<file path="src/rtl/hazard_ctrl.sv">
// Pipeline sequencing controller: stall, flush and bubble controls for the 5-stage core.
// Optional feature: define HAZARD_STALL_CNT_EN to add the stall_cnt performance counter.
module hazard_ctrl #(
  parameter int unsigned MEM_TIMEOUT = 15
) (
  input  logic       clk,
  input  logic       reset,
  input  logic [4:0] id_rs,
  input  logic [4:0] id_rt,
  input  logic       id_uses_rt,
  input  logic       ex_MemRead,
  input  logic [4:0] ex_rt,
  input  logic       ex_branch_taken,
  input  logic       mem_access,
  input  logic       mem_ready,
  output logic       PCWrite,
  output logic       IFID_Write,
  output logic       IFID_Flush,
  output logic       IDEX_Write,
  output logic       IDEX_Flush,
  output logic       EXMEM_Write,
  output logic       MEMWB_Bubble,
  output logic [1:0] state,
  output logic       mem_error
`ifdef HAZARD_STALL_CNT_EN
  ,
  output logic [15:0] stall_cnt
`endif
);

  localparam int unsigned CNT_W = 8;

  typedef enum logic [1:0] {
    RUN        = 2'd0,
    LOAD_STALL = 2'd1,
    MEM_WAIT   = 2'd2
  } state_t;

  state_t             state_q, state_d;
  logic [CNT_W-1:0]   cnt_q, cnt_d;
  logic               err_set;
  logic               load_use;
  logic               mem_hold;
  logic               wd_expire;
  logic               cnt_below;

  assign state     = state_q;
  assign cnt_below = (cnt_q < CNT_W'(MEM_TIMEOUT));
  assign load_use  = ex_MemRead && (ex_rt != 5'd0) &&
                     ((ex_rt == id_rs) || (id_uses_rt && (ex_rt == id_rt)));

  // State, watchdog counter and sticky error flag.
  always_ff @(posedge clk or negedge reset) begin
    if (!reset) begin
      state_q   <= RUN;
      cnt_q     <= '0;
      mem_error <= 1'b0;
    end else begin
      state_q   <= state_d;
      cnt_q     <= cnt_d;
      if (err_set) mem_error <= 1'b1;
    end
  end

  // Next state and pipeline controls; memory wait outranks branch, branch outranks load-use.
  always_comb begin
    PCWrite      = 1'b1;
    IFID_Write   = 1'b1;
    IFID_Flush   = 1'b0;
    IDEX_Write   = 1'b1;
    IDEX_Flush   = 1'b0;
    EXMEM_Write  = 1'b1;
    MEMWB_Bubble = 1'b0;
    state_d      = RUN;
    cnt_d        = '0;
    err_set      = 1'b0;
    mem_hold     = 1'b0;
    wd_expire    = 1'b0;

    // Frozen stages during MEM_WAIT: only ready or the watchdog end the wait.
    if (state_q == MEM_WAIT) begin
      mem_hold  = !mem_ready && cnt_below;
      wd_expire = !mem_ready && !cnt_below;
    end else begin
      mem_hold  = mem_access && !mem_ready;
    end

    if (mem_hold) begin
      PCWrite      = 1'b0;
      IFID_Write   = 1'b0;
      IDEX_Write   = 1'b0;
      EXMEM_Write  = 1'b0;
      MEMWB_Bubble = 1'b1;
      state_d      = MEM_WAIT;
      cnt_d        = (state_q == MEM_WAIT) ? cnt_q + CNT_W'(1) : CNT_W'(1);
    end else if (ex_branch_taken) begin
      IFID_Flush   = 1'b1;
      IDEX_Flush   = 1'b1;
      state_d      = RUN;
    end else if (load_use) begin
      PCWrite      = 1'b0;
      IFID_Write   = 1'b0;
      IDEX_Flush   = 1'b1;
      state_d      = LOAD_STALL;
    end

    // A timed-out access must not write back.
    if (wd_expire) begin
      MEMWB_Bubble = 1'b1;
      err_set      = 1'b1;
    end

    if (!reset) begin
      PCWrite      = 1'b0;
      IFID_Write   = 1'b0;
      IFID_Flush   = 1'b0;
      IDEX_Write   = 1'b0;
      IDEX_Flush   = 1'b0;
      EXMEM_Write  = 1'b0;
      MEMWB_Bubble = 1'b1;
    end
  end

`ifdef HAZARD_STALL_CNT_EN
  // Saturating count of cycles with the PC held.
  always_ff @(posedge clk or negedge reset) begin
    if (!reset) begin
      stall_cnt <= '0;
    end else if (!PCWrite && (stall_cnt != 16'hFFFF)) begin
      stall_cnt <= stall_cnt + 16'd1;
    end
  end
`endif

endmodule

</file>
<file path="config.mk">
export PLATFORM = asap7
export DESIGN_NAME = hazard_ctrl
export DESIGN_NICKNAME = d
export VERILOG_FILES = /design/src/rtl/hazard_ctrl.sv
export SDC_FILE = /design/constraint.sdc
export NUM_CORES = 1
export LEC_CHECK = 0
export ABC_CLOCK_PERIOD_IN_PS = 290
export BUFFER_PORTS_ARGS = -buffer_cell BUFx2_ASAP7_75t_R
export CORE_ASPECT_RATIO = 0.75
export CORE_MARGIN = 1.5
export CORE_UTILIZATION = 35
export CORNER = TC
export DETAILED_ROUTE_END_ITERATION = 6
export SKIP_LAST_GASP = 1
export SYNTH_ARGS = -nofsm -noshare
export SYNTH_HDL_FRONTEND = slang
export SYNTH_SLANG_ARGS = --single-unit
</file>
<file path="constraint.sdc">
# times in ps, capacitances in fF
create_clock -name clk -period 290 [get_ports clk]
set_input_delay 14.5 -clock clk [delete_from_list [all_inputs] [get_ports clk]]
set_output_delay 14.5 -clock clk [all_outputs]
set_load 5 [all_outputs]
</file>
# After elaboration in Yosys (flattened, before gate mapping)
# Cells that the tools add are included.
[totals] wordCells=42 reg_bits=11 in_bits=22 out_inout_bits=10
[op_classes] magnitude_cmp=1 reduce_logical=10 add_sub_neg=1 muxes=24 n_eq_ne=3
[ops] cell="$mux W1" n=21
[ops] cell="$mux W8" n=2
[ops] cell="$eq A5 B5 Y1" n=2
[ops] cell="$add A8 B1 Y8 const B" n=1
[ops] cell="$lt A8 B4 Y1 const B" n=1
[ops] cell="$logic_and A1 B1 Y1" n=6
[ops] cell="$reduce_bool A5 Y1" n=1
[ops] cell="$eq A2 B2 Y1 const B" n=1
[ops] cell="$logic_not A1 Y1" n=2
[ops] cell="$mux W2" n=1
[ops] cell="$logic_or A1 B1 Y1" n=1

# Longest topological paths before layout
[depth] depth_word=8 mapped_depth=6 depth_no_buf=5

# Least setup slack after synthesis
# No wires, ideal clock.
[synth_timing] kind="flip-flop to output port" startpoint="register state_q[0] (netlist: state[0])" endpoint="output PCWrite" stages_incl_launch_ff=7 arrival_ps=271.9 required_ps=275.5 path_buffers=1 setup_slack_ps=3.6 cell_sequence="DFFASRHQNx1 > INVx1 > OA211x2 > OR3x2 > INVx4 > OA21x2 > BUFx2"
[synth_via] elab_chain_len=4
[synth_lines] element="start: declaration" line="39" rtl="state_t state_q, state_d;"
[synth_lines] element="start signal: assignment" line="59" rtl="state_q <= state_d;"
[synth_lines] element="$eq A2 B2 Y1" line="81" rtl="if (state_q == MEM_WAIT) begin"
[synth_lines] element="$mux W1" line="81"
[synth_lines] element="$mux W1 (2 in a row)"
[synth_lines] element="end: declaration" line="16" rtl="output logic PCWrite,"
# Every way passes these cells.

# Worst setup path in the final report
[layout_timing] startpoint="register cnt_q[3]" endpoint="output IFID_Write"
[layout_via] elab_chain_len=5
[layout_lines] element="start: declaration" line="40" rtl="logic [CNT_W-1:0] cnt_q, cnt_d;"
[layout_lines] element="start signal: assignment" line="60" rtl="cnt_q <= cnt_d;"
[layout_lines] element="$lt A8 B4 Y1" line="48" rtl="assign cnt_below = (cnt_q < CNT_W'(MEM_TIMEOUT));"
[layout_lines] element="$logic_and A1 B1 Y1" line="82" rtl="mem_hold = !mem_ready && cnt_below;"
[layout_lines] element="$mux W1" line="81"
[layout_lines] element="$mux W1" line="88" rtl="if (mem_hold) begin"
[layout_lines] element="$mux W1" line="113" rtl="if (!reset) begin"
[layout_lines] element="end: declaration" line="17" rtl="output logic IFID_Write,"
# Every way passes these cells.

==> results.md <==
| Metric | Reported |
| --- | --- |
| Outcome | completed |
| Count of clock tree sinks | 7 |
| Initial cell density of the core | 36.9% |
| Normalized max-slew margin | 84.8% |
| Most frequent standard cell in the layout excluding fill and tap cells | BUFx2_ASAP7_75t_R |
| Sw Ratio | 35.4% |
| Arrival time worst endpoint | 269 ps |
| Yosys warning count | 1 |
| M3 Wirelength | 80 microns |
| Die Outline Area | 62.3 sq um |
| Final-layout fill cell count | 137 |
| Timing-limited maximum frequency | 3530 MHz |
| First-pass GRT wire length | 310 microns |
| RSZ-0062 raised after global routing | yes |
| Post-CTS clock slew at the launch and capture registers of the worst setup and hold paths | 14 ps |
| Root cell of the clock tree | BUFx2_ASAP7_75t_R |
| Area of the multi-input gates | 4.90 sq um |
| Die Y | 7.22 microns |
| Fin crit period | 283 ps |
| Layout net count | 130 |
| Final Non-Filler Cells | 137 |
| Remaining design rule violation count | 0 |
| Largest fanout of any net on the critical path | 4 |
| Max H-tree Level | 1 |
| M2 routed wirelength after detailed routing | 70 microns |
| Max rail drop VDD | 2770 uV |
| Final HPWL from detailed placement | 162 microns |
| Tightest Pin Transition | 48.6 ps |
| Core area | 22.5 sq um |
| Register share of total power | 24.9% |
| Endpoints failing hold | 0 |
| Remaining Overflow, GRT | 0 |
| Synthesized area per cell | 0.134 sq um |
| Capturing element of the worst setup path | IFID_Write |
| Fraction of final layout cells with drive strength greater than 1 | 59.8% |
| Net switching power | 26.6 uW |
| Vias per cell | 5.19 |
| Count of inserted antenna diode cells | 0 |
| Top-Level Pins | 32 |
| Register-to-Register Path Depth | 4 |
| Cells after synthesis | 62 |
| List of cells traversed by the critical path | OR4x1 > AND4x2 > OR3x2 > INVx4 > OA21x2 > BUFx3 |
| Slowest stage delay, CP | 65 ps |
| #FFs+latches synth | 7 |
| P&R area growth vs syn | 49.1% |
| Beginning of the worst register-to-register path | cnt_q[3] |
| Destination of the worst register-to-register timing path | state[0] |
| Worst min-delay path class | in -> async |
| Sum of negative setup slack | 0 ps |
| Leakage dissipation | 9.16 nW |
| Number of distinct library cells after synthesis | 26 |
| Worst setup path startpoint | cnt_q[3] |
| Wire length on M4 | 20 microns |
| Highest-delay cell along the critical path | DFFASRHQNx1_ASAP7_75t_R |
| TritonCTS Buffers | 3 |
| Number of violations reported at the end of detailed-routing iteration 0 | 6 |
| Max capacitance violation total | 0 |
| CP Launch Type | flop |
| Skew-Pair Late Insertion Delay | 37 ps |
| Initial DRT Pass Iterations | 2 |
| Pins over their slew limit | 0 |
| Primary flip-flop cell chosen by synthesis mapping | DFFASRHQNx1_ASAP7_75t_R |
| Setup slack of the most critical reg-to-reg path | 90 ps |
| CP bufs+invs | 2 |
| Maximum count of clock buffers along a single path | 2 |
| P_int | 48.6 uW |
| P per Cell Area | 6070 nW/um^2 |
| GPL Wtd Cong | 0.476 |
| Chip width | 8.63 microns |
| Worst endpoint required time | 276 ps |
| Clock share of power | 31.8% |
| Placed cells | 128 |
| Mapped cell area | 8.31 sq um |
| Antenna Nets Post-Route | 0 |
| Pin count of the biggest net entering global routing | 8 |
| Count of input and output buffers | 31 |
| Reg area | 2.65 sq um |
| Total routed wirelength | 192 microns |
| Via count of the first global-routing pass | 719 |
| Leading cell types in the layout, fill and taps excluded | 35 x BUFx2_ASAP7_75t_R, 8 x INVx1_ASAP7_75t_R, 7 x DFFASRHQNx1_ASAP7_75t_R, 7 x TIEHIx1_ASAP7_75t_R, 7 x BUFx3_ASAP7_75t_R |
| Nature of the critical path endpoint | primary output |
| Combinational share of power | 43.3% |
| Share of the yosys chip area belonging to registers | 31.9% |
| Dominant delay contributor by cell family on the critical path | simple AND/OR/NAND/NOR gates |
| Setup Viol. Count Final | 0 |
| Period Utilization, post-route | 97.7% |
| Routed via count | 711 |
| Site Rows | 15 |
| WS Path Type | reg -> out |
| CTS tree | done |
| Clock skew | 1.88 ps |
| Levels on crit path | 6 |
| Routed len/inst | 1.40 microns |
| Share of flip-flops with an asynchronous set or reset after synthesis | 100% |
| Global router's overall resource usage | 3.99% |
synthesized netlist by cell type, types with 2 or more instances:
| library cell | instances | share of area (%) |
|---|---|---|
| INVx1_ASAP7_75t_R | 8 | 4.2 |
| DFFASRHQNx1_ASAP7_75t_R | 7 | 32 |
| XOR2x2_ASAP7_75t_R | 6 | 12 |
| NAND2x1_ASAP7_75t_R | 5 | 5.3 |
| AND3x1_ASAP7_75t_R | 3 | 3.2 |
| BUFx2_ASAP7_75t_R | 3 | 2.6 |
| XNOR2x2_ASAP7_75t_R | 3 | 5.8 |
| AO21x1_ASAP7_75t_R | 2 | 2.1 |
| OA211x2_ASAP7_75t_R | 2 | 2.8 |
| OA21x2_ASAP7_75t_R | 2 | 2.5 |
| OAI21x1_ASAP7_75t_R | 2 | 2.8 |
| OR2x2_ASAP7_75t_R | 2 | 2.1 |
| OR3x1_ASAP7_75t_R | 2 | 2.1 |
| OR4x1_ASAP7_75t_R | 2 | 2.5 |
| OR5x1_ASAP7_75t_R | 2 | 2.8 |
kinds of logic (layout without fill, tap and decap cells):
logic type	count (synthesis)	count (layout)	synth area share, %
simple gates	21	21	25.3
buf+inv	13	52	8.60
compound gates	11	11	16.3
xor+xnor	9	9	17.4
flops	7	7	31.9
other cells	1	7	0.526
final cells by class:
| cell class | instances | area share (%) |
|---|---|---|
| Clock buffer | 4 | 2.35 |
| Inverter | 10 | 4.00 |
| Multi-Input combinational cell | 41 | 39.5 |
| Sequential cell | 7 | 21.4 |
| Tap cell | 30 | 7.06 |
| Tie cell | 7 | 2.47 |
| Timing Repair Buffer | 38 | 23.2 |
stage by stage:
step	hold WS (ps)	util, %	cell area [sq um]	total power, mW	setup WS (ps)
2_1_floorplan	-6.66	-	8.57	0.0406	3.61
3_3_place_gp	14.7	51.8	11.7	0.0510	31.8
3_5_place_dp	14.5	51.8	11.7	0.0510	30.1
4_1_cts	6.27	54.5	12.3	0.0755	2.36
5_1_grt	6.60	55.0	12.4	0.0781	-1.76
6_report	7.02	55.0	12.4	0.0752	6.62
power groups by stage:
stage | clock, mW | sequential [mW] | combinational (mW)
final | 0.0239 | 0.0187 | 0.0325
after global routing | 0.0253 | 0.0188 | 0.0340
after CTS | 0.0243 | 0.0187 | 0.0325
after detailed placement | 0 | 0.0191 | 0.0319
after global placement | 0 | 0.0191 | 0.0319
after floorplan | 0 | 0.0195 | 0.0211
layer usage:
layer,vias up,share of wire [%],GRT usage (%)
M1,290,-,-
M3,53,42,6.91
M4,20,10,2.44
M5,0,9.9,2.63
M2,348,36,7.81
M6,0,0,0
M7,-,0,0
registers in the layout, summed over array words and instances (netlist names):
name	count
mem_error	1
state	2
cnt_q	4
worst register-to-register path, stage delays in order (launching register included):
cell and delay, ps:
DFFASRHQNx1_ASAP7_75t_R 65, OR4x1_ASAP7_75t_R 43, BUFx3_ASAP7_75t_R 23, OA211x2_ASAP7_75t_R 37, NOR3x1_ASAP7_75t_R 14
worst min path at each step:
stage                     startpoint        end  slack (ps)  depth (start not counted)
after floorplan                reset   cnt_q[0]          -7                          0
after global placement         reset  mem_error          15                          1
after detailed placement       reset  mem_error          14                          1
after CTS                      reset  mem_error           6                          3
after global routing           reset  mem_error           7                          3
final                          reset  mem_error           7                          3
repair_timing:
item | 4_1_cts | 5_1_grt
hold buffers | 2 | 0
gates cloned | 0 | 0
endpoints found under the setup margin | 3 | 2
hold endpoints to repair | 7 | 0
resized for setup | 0 | 2
pin swaps | 1 | 0
setup buffers | 2 | 1
No activity file was read; power rests on OpenSTA's default activity.
